File: config.mk
export PLATFORM = ihp-sg13g2
export DESIGN_NAME = prog_clock_divider
export DESIGN_NICKNAME = d
export VERILOG_FILES = /design/src/rtl/clkdiv_pkg.sv /design/src/rtl/clkdiv_channel.sv /design/src/rtl/prog_clock_divider.sv
export SDC_FILE = /design/constraint.sdc
export NUM_CORES = 2
export LEC_CHECK = 0
export BUFFER_PORTS_ARGS = -buffer_cell sg13g2_buf_2
export CAP_MARGIN = 30
export CELL_PAD_IN_SITES_DETAIL_PLACEMENT = 1
export CELL_PAD_IN_SITES_GLOBAL_PLACEMENT = 2
export CORE_MARGIN = 20
export CORE_UTILIZATION = 41
export DETAILED_ROUTE_END_ITERATION = 6
export GPL_TIMING_DRIVEN = 0
export PLACE_DENSITY_LB_ADDON = 0.1
export SLEW_MARGIN = 20
export SYNTH_ARGS = -nofsm -noshare
export SYNTH_HDL_FRONTEND = slang
export SYNTH_SLANG_ARGS = --single-unit
File: constraint.sdc
create_clock -name in_clk -period 2.8 [get_ports in_clk]
set_input_delay 0.42 -clock in_clk [delete_from_list [all_inputs] [get_ports in_clk]]
set_output_delay 0.42 -clock in_clk [all_outputs]
set_load 0.1 [all_outputs]
File: src/rtl/clkdiv_pkg.sv
// Shared constants and types for the programmable clock divider.
// Channels derive their divisor limits and state layout from here.
package clkdiv_pkg;

  localparam int DEF_CNT_W = 33;
  localparam int MIN_DIV   = 2;
  localparam int DEF_DIV   = 10000;

  // Per-channel state at the default counter width.
  typedef struct packed {
    logic [DEF_CNT_W-1:0] count;
    logic [DEF_CNT_W-1:0] div_active;
    logic [DEF_CNT_W-1:0] div_pending;
    logic                 pend_vld;
  } chan_state_t;

  // Width of a channel index; a single channel still needs one select bit.
  function automatic int ch_idx_w(input int channels);
    return (channels > 1) ? $clog2(channels) : 1;
  endfunction

endpackage

File: src/rtl/clkdiv_channel.sv
// One divider channel: period counter, pending-divisor slot and registered
// out_clk/tick. A divisor change only lands on a period boundary.
module clkdiv_channel
  import clkdiv_pkg::*;
#(
  parameter int          CNT_W       = DEF_CNT_W,
  parameter int unsigned DEFAULT_DIV = DEF_DIV
) (
  input  logic             in_clk,
  input  logic             rst_n,
  input  logic             en,
  input  logic             restart,
  input  logic             wr,
  input  logic [CNT_W-1:0] wr_div,
  output logic             busy,
  output logic             out_clk,
  output logic             tick
);

  typedef struct packed {
    logic [CNT_W-1:0] count;
    logic [CNT_W-1:0] div_active;
    logic [CNT_W-1:0] div_pending;
    logic             pend_vld;
  } state_t;

  localparam logic [CNT_W-1:0] MIN_D = CNT_W'(MIN_DIV);
  localparam logic [CNT_W-1:0] RST_D = CNT_W'(DEFAULT_DIV);
  localparam logic [CNT_W-1:0] ONE   = CNT_W'(1);

  state_t           state_reg, state_next;
  logic             out_reg, out_next;
  logic             tick_reg, tick_next;
  logic [CNT_W-1:0] div_clamped;
  logic [CNT_W-1:0] wrap_div;
  logic [CNT_W-1:0] count_new;
  logic [CNT_W-1:0] div_new;
  logic             wrap;

  always_comb begin
    div_clamped = (wr_div < MIN_D) ? MIN_D : wr_div;
    wrap        = (state_reg.count == state_reg.div_active - ONE);
    // The divisor that governs the period starting at the next boundary.
    wrap_div    = state_reg.pend_vld ? state_reg.div_pending : state_reg.div_active;
    count_new   = wrap ? '0 : state_reg.count + ONE;
    div_new     = wrap ? wrap_div : state_reg.div_active;
  end

  always_comb begin
    state_next = state_reg;
    out_next   = out_reg;
    tick_next  = 1'b0;
    if (restart) begin
      state_next.div_active = wrap_div;
      state_next.pend_vld   = 1'b0;
      state_next.count      = '0;
      out_next              = 1'b1;
      tick_next             = en;
    end else if (wr && !en) begin
      state_next.div_active = div_clamped;
      state_next.count      = div_clamped - ONE;
    end else if (en) begin
      state_next.count      = count_new;
      state_next.div_active = div_new;
      if (wrap) begin
        state_next.pend_vld = 1'b0;
      end
      out_next  = (count_new < (div_new >> 1));
      tick_next = wrap;
    end
    // Writes against a running (or restarting) channel wait for a boundary.
    if (wr && (restart || en)) begin
      state_next.div_pending = div_clamped;
      state_next.pend_vld    = 1'b1;
    end
  end

  always_ff @(posedge in_clk) begin
    if (!rst_n) begin
      state_reg <= '{count: RST_D - ONE, div_active: RST_D, div_pending: '0, pend_vld: 1'b0};
      out_reg   <= 1'b0;
      tick_reg  <= 1'b0;
    end else begin
      state_reg <= state_next;
      out_reg   <= out_next;
      tick_reg  <= tick_next;
    end
  end

  assign busy    = state_reg.pend_vld;
  assign out_clk = out_reg;
  assign tick    = tick_reg;

endmodule

File: src/rtl/prog_clock_divider.sv
// Multi-channel runtime-programmable clock divider: one clkdiv_channel per
// output plus the shared config port decode and ready mux.
module prog_clock_divider
  import clkdiv_pkg::*;
#(
  parameter  int          CHANNELS    = 4,
  parameter  int          CNT_W       = DEF_CNT_W,
  parameter  int unsigned DEFAULT_DIV = DEF_DIV,
  localparam int          CH_W        = ch_idx_w(CHANNELS)
) (
  input  logic                in_clk,
  input  logic                rst_n,
  input  logic [CHANNELS-1:0] en,
  input  logic                sync_restart,
  input  logic                cfg_valid,
  input  logic [CH_W-1:0]     cfg_ch,
  input  logic [CNT_W-1:0]    cfg_div,
  output logic                cfg_ready,
  output logic [CHANNELS-1:0] out_clk,
  output logic [CHANNELS-1:0] tick
);

  logic [CHANNELS-1:0]      busy;
  logic [(1 << CH_W)-1:0]   busy_ext;
  logic                     cfg_accept;

  // Unused index codes read as idle, so writes to them are accepted and dropped.
  always_comb begin
    busy_ext                 = '0;
    busy_ext[CHANNELS-1:0]   = busy;
  end

  assign cfg_ready  = ~busy_ext[cfg_ch];
  assign cfg_accept = cfg_valid & cfg_ready;

  generate
    for (genvar gi = 0; gi < CHANNELS; gi++) begin : g_ch
      clkdiv_channel #(
        .CNT_W       (CNT_W),
        .DEFAULT_DIV (DEFAULT_DIV)
      ) u_ch (
        .in_clk  (in_clk),
        .rst_n   (rst_n),
        .en      (en[gi]),
        .restart (sync_restart),
        .wr      (cfg_accept && (cfg_ch == CH_W'(gi))),
        .wr_div  (cfg_div),
        .busy    (busy[gi]),
        .out_clk (out_clk[gi]),
        .tick    (tick[gi])
      );
    end
  endgenerate

endmodule

File: ihp-sg13g2_excerpts/config.mk
# Excerpt of ihp-sg13g2/config.mk
# A value set with ?= is a default, which the design's own settings replace.
export DONT_USE_CELLS += \
sg13g2_lgcp_1 \
sg13g2_sighold \
sg13g2_slgcp_1 \
sg13g2_dfrbp_2
export IO_PLACER_V ?= Metal2
export IO_PLACER_H ?= Metal3
export CORE_MARGIN ?= 17.5
export PLACE_DENSITY ?= 0.65
export MIN_ROUTING_LAYER    ?= Metal2
export MAX_ROUTING_LAYER    ?= Metal5
File: ihp-sg13g2_excerpts/tech.lef
# Excerpt of ihp-sg13g2/lef/sg13g2_tech.lef
LAYER Metal2
  TYPE ROUTING ;
  DIRECTION VERTICAL ;
  PITCH 0.48 ;
  WIDTH 0.20 ;
END Metal2
LAYER Metal3
  TYPE ROUTING ;
  DIRECTION HORIZONTAL ;
  PITCH 0.42 ;
  WIDTH 0.20 ;
END Metal3
LAYER Metal4
  TYPE ROUTING ;
  DIRECTION VERTICAL ;
  PITCH 0.48 ;
  WIDTH 0.20 ;
END Metal4
LAYER Metal5
  TYPE ROUTING ;
  DIRECTION HORIZONTAL ;
  PITCH 0.42 ;
  WIDTH 0.20 ;
END Metal5
# Excerpt of ihp-sg13g2/lef/sg13g2_stdcell.lef
SITE CoreSite
  CLASS CORE ;
  SIZE 0.48 BY 3.78 ;
END CoreSite
File: ihp-sg13g2_excerpts/setRC.tcl
# Excerpt of ihp-sg13g2/setRC.tcl
# kohm/um and pF/um, for estimates until the routed wires are extracted.
set_layer_rc -layer Metal2 -resistance 2.53519E-03 -capacitance 1.69121E-04
set_layer_rc -layer Metal3 -resistance 1.54329E-03 -capacitance 1.82832E-04
set_layer_rc -layer Metal4 -resistance 6.31424E-04 -capacitance 1.66454E-04
set_layer_rc -layer Metal5 -resistance 6.84051E-04 -capacitance 8.57431E-05
set_wire_rc -signal -resistance 2.07259E-03 -capacitance 1.73072E-04
set_wire_rc -clock -resistance 2.48603E-03 -capacitance 1.44812E-04
File: ihp-sg13g2_excerpts/cells.lib
/* An excerpt, not the whole library; the values are those that the flow read. It holds, for a
   selection of cell families, the type with the most total area after synthesis. Some cells of the
   worst setup path after synthesis are included. Delay tables are given for some arcs of that path.
   Of an arc's conditions, only those that set its delay on the path are kept. The other tables are
   samples, cut to their first index points. Everything else is left out. */
/* ihp-sg13g2/lib/sg13g2_stdcell_typ_1p20V_25C.lib */
library (sg13g2_stdcell_typ_1p20V_25C) {
  delay_model : table_lookup;
  capacitive_load_unit (1,pf);
  leakage_power_unit : "1pW";
  time_unit : "1ns";
  voltage_unit : "1V";
  nom_temperature : 25;
  nom_voltage : 1.2;
  operating_conditions (sg13g2_stdcell_typ_1p20V_25C) {
    process : 1;
    temperature : 25;
    voltage : 1.2;
  }
  power_lut_template (POWER_7x7ds1) {
    variable_1 : input_transition_time;
    variable_2 : total_output_net_capacitance;
  }
  lu_table_template (TIMING_DELAY_7x7ds1) {
    variable_1 : input_net_transition;
    variable_2 : total_output_net_capacitance;
  }
  power_lut_template (passive_POWER_7x1ds1) {
    variable_1 : input_transition_time;
  }
  cell (sg13g2_a21o_1) {
    area : 12.7008;
    pin (X) {
      direction : "output";
      function : "((A1*A2)+B1)";
      timing () {
        related_pin : "A2";
        timing_sense : positive_unate;
        timing_type : combinational;
        when : "!B1";
        cell_rise (TIMING_DELAY_7x7ds1) {
          index_1 ("0.0186, 0.0966, 0.174, 0.3294, 0.6408, 1.263, 2.5074");
          index_2 ("0.001, 0.0234, 0.039, 0.0648, 0.108, 0.18, 0.3");
          values ( \
            "0.0846909, 0.155278, 0.199183, 0.271057, 0.390935, 0.59023, 0.922085", \
            "0.117911, 0.188922, 0.232824, 0.304773, 0.424575, 0.62442, 0.95584", \
            "0.142171, 0.214277, 0.258252, 0.330322, 0.450171, 0.649512, 0.981379", \
            "0.17877, 0.252846, 0.296815, 0.3688, 0.488619, 0.687889, 1.01985", \
            "0.232075, 0.311295, 0.355585, 0.427341, 0.546953, 0.74658, 1.07855", \
            "0.304253, 0.394796, 0.439326, 0.510855, 0.629981, 0.829792, 1.16153", \
            "0.400099, 0.509819, 0.556676, 0.629451, 0.749362, 0.949057, 1.28164" \
          );
        }
      }
    }
    pin (A1) {
      direction : "input";
      capacitance : 0.00271758;
    }
    pin (A2) {
      direction : "input";
      capacitance : 0.00280734;
    }
    pin (B1) {
      direction : "input";
      capacitance : 0.00263163;
    }
  }
  cell (sg13g2_buf_1) {
    area : 7.2576;
    cell_leakage_power : 110.317;
    pin (X) {
      direction : "output";
      function : "A";
    }
    pin (A) {
      direction : "input";
      capacitance : 0.00226339;
    }
  }
  cell (sg13g2_dfrbpq_1) {
    area : 48.9888;
    cell_leakage_power : 510.516;
    pin (Q) {
      direction : "output";
      function : "IQ";
    }
    pin (CLK) {
      direction : "input";
      capacitance : 0.00276968;
      internal_power () {
        rise_power (passive_POWER_7x1ds1) {
          index_1 ("0.0186, 0.0966, 0.174");
          values ( \
            "0.0110468, 0.0106605, 0.0106869" \
          );
        }
      }
    }
    pin (D) {
      direction : "input";
      capacitance : 0.00141962;
    }
    pin (RESET_B) {
      direction : "input";
      capacitance : 0.00508666;
    }
    ff (IQ,IQN) {
      clear : "RESET_B'";
      clocked_on : "CLK";
      next_state : "D";
    }
  }
  cell (sg13g2_nand4_1) {
    area : 10.8864;
    pin (Y) {
      direction : "output";
      function : "!(A*B*C*D)";
      timing () {
        related_pin : "A";
        timing_sense : negative_unate;
        timing_type : combinational;
        cell_fall (TIMING_DELAY_7x7ds1) {
          index_1 ("0.0186, 0.0966, 0.174, 0.3294, 0.6408, 1.263, 2.5074");
          index_2 ("0.001, 0.0234, 0.039, 0.0648, 0.108, 0.18, 0.3");
          values ( \
            "0.0571422, 0.23621, 0.358715, 0.560983, 0.899797, 1.46363, 2.40448", \
            "0.0832838, 0.269501, 0.392465, 0.595222, 0.934148, 1.49842, 2.43911", \
            "0.101703, 0.302745, 0.426483, 0.629321, 0.968394, 1.53301, 2.47339", \
            "0.128065, 0.362824, 0.492718, 0.69756, 1.03638, 1.60097, 2.54196", \
            "0.166688, 0.458366, 0.607765, 0.829731, 1.17673, 1.74079, 2.68016", \
            "0.222943, 0.598115, 0.783269, 1.04512, 1.43144, 2.02012, 2.9652", \
            "0.306275, 0.798252, 1.03454, 1.36326, 1.83016, 2.50546, 3.51282" \
          );
        }
      }
    }
    pin (A) {
      direction : "input";
      capacitance : 0.00287103;
    }
    pin (B) {
      direction : "input";
      capacitance : 0.00301034;
    }
    pin (C) {
      direction : "input";
      capacitance : 0.00302907;
    }
    pin (D) {
      direction : "input";
      capacitance : 0.00299934;
    }
  }
  cell (sg13g2_nor2_1) {
    area : 7.2576;
    cell_leakage_power : 82.9235;
    pin (Y) {
      direction : "output";
      function : "!(A+B)";
    }
    pin (A) {
      direction : "input";
      capacitance : 0.00304068;
    }
    pin (B) {
      direction : "input";
      capacitance : 0.00291906;
    }
  }
  cell (sg13g2_o21ai_1) {
    area : 9.072;
    cell_leakage_power : 126.64;
    pin (Y) {
      direction : "output";
      function : "!((A1+A2)*B1)";
      internal_power () {
        related_pin : "B1";
        rise_power (POWER_7x7ds1) {
          index_1 ("0.0186, 0.0966");
          index_2 ("0.001, 0.0234");
          values ( \
            "0.00172614, 0.00224959", \
            "0.00156982, 0.00200902" \
          );
        }
      }
    }
    pin (A1) {
      direction : "input";
      capacitance : 0.00337155;
    }
    pin (A2) {
      direction : "input";
      capacitance : 0.0033406;
    }
    pin (B1) {
      direction : "input";
      capacitance : 0.00320963;
    }
  }
}
# [Yosys cells after proc, flatten, opt, wreduce, memory -nomap -nowiden]
# Cells that the tools add are included.
[totals] register_bits=408 out_inout_bits=9 elab_cells=194 input_bits=43
[op_classes] mux=71 n_bitwise=3 reduce_logical=58 n_eq_ne=15 n_lt_le_gt_ge=6 addsub=9
[ops] op="two-way mux 66 bit" count=8
[ops] op="two-way mux 33 bit" count=13
[ops] op="two-way mux 47 bit" count=4
[ops] op="subtractor 33 x 1 -> 33 bit, second input constant" count=5
[ops] op="adder 33 x 1 -> 33 bit, second input constant" count=4
[ops] op="== test 33 bit" count=4
[ops] op="< comparator 33 x 32 -> 1 bit" count=4
[ops] op="nonzero test 3 bit" count=16
[ops] op="two-way mux 1 bit" count=45
[ops] op="< comparator 33 x 2 -> 1 bit, second input constant" count=1
[ops] op="AND reduction 2 bit" count=8
[ops] op="nonzero test 2 bit" count=8
[ops] op="logical AND 1 bit" count=12
[ops] op="inequality test 3 bit, second input constant" count=4
[ops] op="AND reduction 3 bit" count=4
[ops] op="inequality test 2 bit, second input constant" count=4
[ops] op="== test 2 bit, second input constant" count=2
[ops] op="logical NOT 1 bit" count=4
[ops] op="logical OR 1 bit" count=4
[ops] op="< comparator 2 x 3 -> 1 bit, second input constant" count=1
[ops] op="binary-select mux 1 bit (select 2 bit)" count=1
[ops] op="== test 2 x 1 -> 1 bit, second input constant" count=1
[ops] op="logical NOT 2 bit" count=1
[ops] op="NOT 1 bit" count=2
[ops] op="other kinds (2)" count=2

# [Depth between registers and ports, before layout]
[depth] word_depth=9 ltp_mapped=20 depth_no_buf=12

# [Hierarchy]
# A second synthesis with hierarchy kept.
[hier_totals] cells_unflattened=5476 hier_area_um2=69989.5
[by_module_without_submodules] mod="clkdiv_channel at g_ch[0].u_ch ..." cells_each=1368 instances=3 area_per_inst_um2=17457.0
[by_module_without_submodules] mod="clkdiv_channel at g_ch[2].u_ch" cells_each=1363 instances=1 area_per_inst_um2=17516.9
[by_module_without_submodules] mod="prog_clock_divider" cells_each=9 instances=1 area_per_inst_um2=101.6

# [Least setup slack after synthesis]
# No wires, ideal clock.
[synth_path] kind="register to register" from="register g_ch[3].u_ch.state_reg[35] in the netlist's numbering" to="register g_ch[3].u_ch.out_reg" path_stages_with_launch=17 slack_ps=445 arrival_ps=2217 n_path_buf=4 synth_period_minus_slack_ps=2355 cell_sequence="dfrbpq_1 buf_16 nor4_2 and4_1 buf_8 nand4_1 xnor2_1 o21ai_1 nand4_1 buf_4 or4_1 buf_4 mux2_2 a21o_1 nand3_1 and3_1 a221oi_1"
[synth_via] elab_chain_cells=7 word_cells_on_any_way=9 cone_classes="add/sub (1); order compare (1); eq/ne (1); mux (6)"
[synth_lines] item="start: declaration" line_no="clkdiv_channel.sv:31" text="state_t state_reg, state_next;"
[synth_lines] item="start signal: assignment" line_no="clkdiv_channel.sv:80" text="state_reg <= '{count: RST_D - ONE, div_active: RST_D, div_pending: '0, pend_vld: 1'b0};"
[synth_lines] item="start signal: assignment" line_no="clkdiv_channel.sv:84" text="state_reg <= state_next;"
[synth_lines] item="subtractor 33 x 1 -> 33 bit" line_no="clkdiv_channel.sv:42" text="wrap = (state_reg.count == state_reg.div_active - ONE);"
[synth_lines] item="== test 33 bit" line_no="clkdiv_channel.sv:42"
[synth_lines] item="two-way mux 33 bit, on equally long branches" line_no="clkdiv_channel.sv:45, clkdiv_channel.sv:46"
[synth_lines] item="< comparator 33 x 32 -> 1 bit (*)" line_no="clkdiv_channel.sv:68" text="out_next = (count_new < (div_new >> 1));"
[synth_lines] item="two-way mux 1 bit (*)" line_no="clkdiv_channel.sv:62" text="end else if (en) begin"
[synth_lines] item="two-way mux 1 bit (*)" line_no="clkdiv_channel.sv:59" text="end else if (wr && !en) begin"
[synth_lines] item="two-way mux 1 bit (*)" line_no="clkdiv_channel.sv:53" text="if (restart) begin"
[synth_lines] item="end signal: assignment" line_no="clkdiv_channel.sv:85" text="out_reg <= out_next;"
[synth_lines] item="end: declaration" line_no="clkdiv_channel.sv:32" text="logic out_reg, out_next;"
# Every way passes the cells marked *; elsewhere a longest branch is shown, timed or not. The select of a mux whose other input is x is not followed.
# A chain may end at the register's enable or synchronous reset.

# [Final worst setup path]
[layout_path] from="register g_ch[3].u_ch.state_reg[68] in the netlist's numbering" to="register g_ch[3].u_ch.out_reg"
[layout_via] elab_chain_cells=6 word_cells_on_any_way=8 cone_classes="add/sub (1); order compare (1); eq/ne (1); mux (5)"
[layout_lines] item="adder 33 x 1 -> 33 bit / == test 33 bit (equally long branches)" line_no="clkdiv_channel.sv:45, clkdiv_channel.sv:42"
[layout_lines] item="two-way mux 33 bit, on equally long branches" line_no="clkdiv_channel.sv:45, clkdiv_channel.sv:46"
[layout_lines] item="< comparator 33 x 32 -> 1 bit (*)" line_no="clkdiv_channel.sv:68"
[layout_lines] item="two-way mux 1 bit (*)" line_no="clkdiv_channel.sv:62"
[layout_lines] item="two-way mux 1 bit (*)" line_no="clkdiv_channel.sv:59"
[layout_lines] item="two-way mux 1 bit (*)" line_no="clkdiv_channel.sv:53"
# Marked as above.

# [The excerpt's cells in the synthesized netlist]
[synth_cells_by_type] lib_cell="dfrbpq_1" count=408 total_area_um2=19987.4
[synth_cells_by_type] lib_cell="o21ai_1" count=625 total_area_um2=5670.0
[synth_cells_by_type] lib_cell="buf_1" count=604 total_area_um2=4383.6
[synth_cells_by_type] lib_cell="nor2_1" count=509 total_area_um2=3694.1
[synth_cells_by_type] lib_cell="nand4_1" count=107 total_area_um2=1164.8
[synth_cells_by_type] lib_cell="a21o_1" count=88 total_area_um2=1117.7
[synth_cells_by_type] lib_cell="types not in the excerpt (33)" count=3152 total_area_um2=33136.7
[synth_cells_by_type] lib_cell="all cells" count=5493 total_area_um2=69154.3

# [Slew, load and delay along the worst setup path after synthesis]
# No wires, ideal clock.
[synth_path_start] kind="register to register" launch_clock_arrival_ns=0.0000
[synth_arcs] lib_cell="dfrbpq_1" pins="CLK -> Q" edges="rise -> fall" input_transition_ns=0.0000 output_load_pF=0.0168 arc_delay_ns=0.1839
[synth_arcs] lib_cell="buf_16" pins="A -> X" edges="fall -> fall" input_transition_ns=0.0597 output_load_pF=0.0304 arc_delay_ns=0.0879
[synth_arcs] lib_cell="nor4_2" pins="B -> Y" edges="fall -> rise" input_transition_ns=0.0230 output_load_pF=0.0147 arc_delay_ns=0.1903
[synth_arcs] lib_cell="and4_1" pins="C -> X" edges="rise -> rise" input_transition_ns=0.1838 output_load_pF=0.0087 arc_delay_ns=0.2169
[synth_arcs] lib_cell="buf_8" pins="A -> X" edges="rise -> rise" input_transition_ns=0.0624 output_load_pF=0.0316 arc_delay_ns=0.0892
[synth_arcs] lib_cell="nand4_1" pins="A -> Y" edges="rise -> fall" input_transition_ns=0.0310 output_load_pF=0.0082 arc_delay_ns=0.1192
[synth_arcs] lib_cell="xnor2_1" pins="B -> Y" edges="fall -> fall" input_transition_ns=0.1299 output_load_pF=0.0033 arc_delay_ns=0.1225
[synth_arcs] lib_cell="o21ai_1" pins="A1 -> Y" edges="fall -> rise" input_transition_ns=0.0460 output_load_pF=0.0088 arc_delay_ns=0.1318
[synth_arcs] lib_cell="nand4_1" pins="C -> Y" edges="rise -> fall" input_transition_ns=0.1242 output_load_pF=0.0036 arc_delay_ns=0.1323
[synth_arcs] lib_cell="buf_4" pins="A -> X" edges="fall -> fall" input_transition_ns=0.0914 output_load_pF=0.0140 arc_delay_ns=0.1065
[synth_arcs] lib_cell="or4_1" pins="B -> X" edges="fall -> fall" input_transition_ns=0.0283 output_load_pF=0.0036 arc_delay_ns=0.1945
[synth_arcs] lib_cell="buf_4" pins="A -> X" edges="fall -> fall" input_transition_ns=0.0439 output_load_pF=0.0273 arc_delay_ns=0.0928
[synth_arcs] lib_cell="mux2_2" pins="S -> X" edges="fall -> rise" input_transition_ns=0.0362 output_load_pF=0.0092 arc_delay_ns=0.1491
[synth_arcs] lib_cell="a21o_1" pins="A2 -> X" edges="rise -> rise" input_transition_ns=0.0425 output_load_pF=0.0031 arc_delay_ns=0.1015
[synth_arcs] lib_cell="nand3_1" pins="C -> Y" edges="rise -> fall" input_transition_ns=0.0310 output_load_pF=0.0049 arc_delay_ns=0.0852
[synth_arcs] lib_cell="and3_1" pins="B -> X" edges="fall -> fall" input_transition_ns=0.0830 output_load_pF=0.0030 arc_delay_ns=0.1013
[synth_arcs] lib_cell="a221oi_1" pins="A1 -> Y" edges="fall -> rise" input_transition_ns=0.0234 output_load_pF=0.0014 arc_delay_ns=0.1122
[synth_path_end] arrival_ns=2.2169 required_ns=2.6620 slack_ns=0.4450

==> flow_summary.yaml <==
synthesis:
  yosys-mux-area-fraction_pct: 3.92
  synth_comb_area_leader: "simple AND/OR/NAND/NOR gates"
  yosys.area.top_type_share_pct: 28.9
  number_of_distinct_library_cells_after_synthesis: 39
  synth_flop_cell: "dfrbpq_1"
  ys_ff_latch: 408
  synth_simple_gate_area_share_pct: 29.0
  syn-cell-area_um2: 69200
  synth_cells: 5493
  synth_sequential_area_ratio_pct: 28.9
  synth_top_cells_by_area: "dfrbpq_1, o21ai_1, buf_1"
  synthesis.area_per_instance_um2: 12.6
  yosysTopAreaCell: "dfrbpq_1"
  yosys.area_share.xor_xnor_pct: 4.66
  yosys_warnings: 1
  synth_compound_area_share_pct: 21.2
final_layout:
  design.final.nets: 6830
  drive_above_1_share_pct: 11.6
  flow.area_growth_from_synthesis_pct: 24.5
  largest_reg_flops: 396
  fillerInstances: 12070
timing:
  hold_viol: 0
  final.min_clock_period_ns: 3.10
  slew_viol_final: 0
  fanout_violations: 0
  fmax_mhz: 323
  final.period_utilization_pct: 111
  finalSetupTns_ns: -1.08
  timing_worst_slew_pin_value_ns: 0.554
  max-slew-margin-rel_pct: 77.9
  fin_clk_skew_ns: 0.0106
  worst_setup_slack_final_ns: -0.298
  grt_setup_unrepaired: "yes"
  finalSetupViolations: 21
power_and_ir_drop:
  p_clk_share_pct: 31.6
  power_report.internal_total_uw: 12800
  power.static_leakage_uw: 4.80
  p_total_uw: 17300
  sw_power_uw: 4490
  comb_power_share_pct: 20.9
  sw_frac_of_total_pct: 25.9
  pwr_density_cell_nw_per_um2: 201
  power.sequential.fraction_pct: 47.5
  vdd_drop_max_mv: 5.17
critical_path:
  crit_path_end_kind: "flop"
  critical_path.reg2reg.endpoint: "g_ch[3].u_ch.out_clk"
  worstPathRequired_ns: 2.97
  cpMostUsedCell: "buf_1"
  crit_path_max_fanout: 8
  arrival_ns: 3.27
  cp.buffers_inverters: 20
  worstSetupStartpointType: "flop"
  cp_slowest_cell: "a221oi_1"
  timing.rr.start: "g_ch[3].u_ch.state_reg[68]"
  reg2reg_depth: 28
  r2r_setup_slack_ns: -0.30
  worst_path_dominant_cell_family: "buffers and inverters"
  worstSetupPathType: "reg -> reg"
  crit_path_max_incr_delay_ns: 0.24
min_path:
  holdPathStages: 2
  holdCritStartpoint: "g_ch[1].u_ch.state_reg[3]"
  min_to: "g_ch[1].u_ch.state_reg[3]"
  timing.hold.worst.class: "reg -> reg"
cts:
  cts_tree: "done"
  htreeDepth: 3
  insertion_delay_ns: 0.32
  clk_pin_slew_worst_paths_ns: 0.03
  clock_path_buffers: 3
  ctsRootBufferMaster: "buf_16"
  cts_sinks: 408
  cts_made_buffers: 60
routing:
  route.final.wire_length_um: 291000
  route.detailed.wl_per_inst_um: 42.9
  first_iter_violations: 4041
  route.metal3.wl_um: 132000
  drtPass1Iterations: 5
  drt_drc_violations_left: 0
  metal4_wirelength_um: 23500
  num_vias: 46945
  route.antenna.remaining_nets: 0
  drt-metal2-wl_um: 131000
  routed_via_density: 6.91
grt:
  vias_in_the_first_global_route: 44313
  groute.usage.overall_pct: 17.7
  grt_antenna_before_repair: 5
  grt_first_pass_wirelength_um: 395000
  total_grt_overflow: 0
  grt_max_degree: 9
die:
  std_cell_rows: 107
  initial_core_util_pct: 41.7
  core_area_um2: 166000
  n_tap_cell: 0
  overall_die_width_um: 451
  die_height_um: 451
  io-pin-count: 52
  fp.dieArea_um2: 203000
placement:
  io_buffer_count: 23
  gpl.final_weighted_congestion: 0.506
  hpwl_um: 228000
run_status:
  run_status: "finished with violations"
  violations: "setup timing"
flow_run:
  max_cap_viol_count: 0
-- how the worst max path moves through the flow --
| stage | start | endpoint | depth (start not counted) |
|---|---|---|---|
| after global placement | cfg_div[10] | g_ch[1].u_ch.state_reg[98] | 14 |
| final | g_ch[3].u_ch.state_reg[68] | g_ch[3].u_ch.out_clk | 28 |
| after detailed placement | sync_restart | g_ch[1].u_ch.state_reg[72] | 14 |
| after floorplan | g_ch[3].u_ch.state_reg[35] | g_ch[3].u_ch.out_clk | 16 |
| after CTS | g_ch[3].u_ch.state_reg[41] | g_ch[3].u_ch.out_clk | 22 |
| after global routing | g_ch[3].u_ch.state_reg[68] | g_ch[3].u_ch.out_clk | 28 |
-- worst register-to-register path: cells and delay by family, from the launching register on --
kind,cells,stage delay [ns]
buffers and inverters,20,1.77
AND/OR/NAND/NOR,4,0.50
AO/OA/AOI/OAI,4,0.52
flip-flops,1,0.17
-- cells in the mapped netlist (2+ instances only) --
library cell	instances
nor2_2	4
and3_1	71
xor2_1	75
a21oi_2	2
nand3_1	144
mux2_1	142
a221oi_1	182
nand4_1	107
nor4_2	31
buf_16	4
and2_1	113
mux4_1	3
a21oi_1	353
buf_1	604
or4_1	27
a22oi_1	185
nand2b_1	108
buf_2	153
nand3b_1	33
or2_1	49
nor2_1	509
a21o_1	88
or3_1	19
buf_4	66
nand2_1	494
buf_8	19
xnor2_1	147
nor2b_1	82
nand2_2	6
nor4_1	139
inv_1	212
dfrbpq_1	408
and4_1	41
nor3_2	3
nor3_1	242
o21ai_1	625
-- routing by layer --
| metal | track usage [%] | vias up | part of all wire [%] |
|---|---|---|---|
| Metal1 | - | 21561 | - |
| Metal2 | 40.0 | 22700 | 45 |
| Metal3 | 29.4 | 2500 | 45 |
| Metal4 | 1.58 | 184 | 8.1 |
| Metal5 | 0.896 | - | 1.8 |
-- cells in the final DEF (no fill, tap or decap), types with 185 or more instances in the layout --
master       n
buf_2      246
inv_1      208
a21oi_1    341
a22oi_1    185
nor2_1     498
tiehi      408
nand2_1    484
dfrbpq_1   389
o21ai_1    625
buf_1     1129
nor3_1     212
-- power by group through the flow --
stage / clock (uW) / combinational, uW / sequential [uW]
6_report: 5480 / 3630 / 8230
5_1_grt: 5640 / 3860 / 8240
4_1_cts: 5430 / 3320 / 8210
3_5_place_dp: 0 / 3100 / 8270
3_3_place_gp: 0 / 2870 / 8260
2_1_floorplan: 0 / 1920 / 8240
-- final cells by class --
type	count	area [um^2]	area share (%)
tie	408	2960	3.44
clock buffer	65	2950	3.42
sequential	408	20000	23.3
inverter	212	1160	1.35
multi-input combinational	4026	41400	48.1
buffer	814	7700	8.94
timing repair buffer	857	9880	11.5
antenna	3	16.3	0.0190
-- logic make-up after synthesis --
group                     after synthesis
AOI/OAI and AO/OA                    1435
muxes                                 146
buffers and inverters                1058
other                                   1
DFF                                   408
and+or+nand+nor                      2223
xor gates and xnor gates              222
-- through the flow --
stage               hold WS, ns  worst slack (ns)  utilization (%)  instance area [um^2]  instances
global placement          0.286             -1.38             43.6                 72300       5923
finish                    0.306            -0.298             51.9                 86100       6793
detailed placement        0.298             -2.03             45.4                 75300       6338
global route              0.322            -0.482             51.9                 86100       6792
floorplan                 0.277             0.445                -                 72100       5900
CTS                       0.306           -0.0385             49.6                 82300       6604
-- what timing repair did --
action,CTS,global route
setup buffers,221,222
hold buffers,0,0
endpoints found under the setup margin,277,240
pin swaps,131,204
gates resized for setup,357,312
Power figures use the tool's default switching activity.
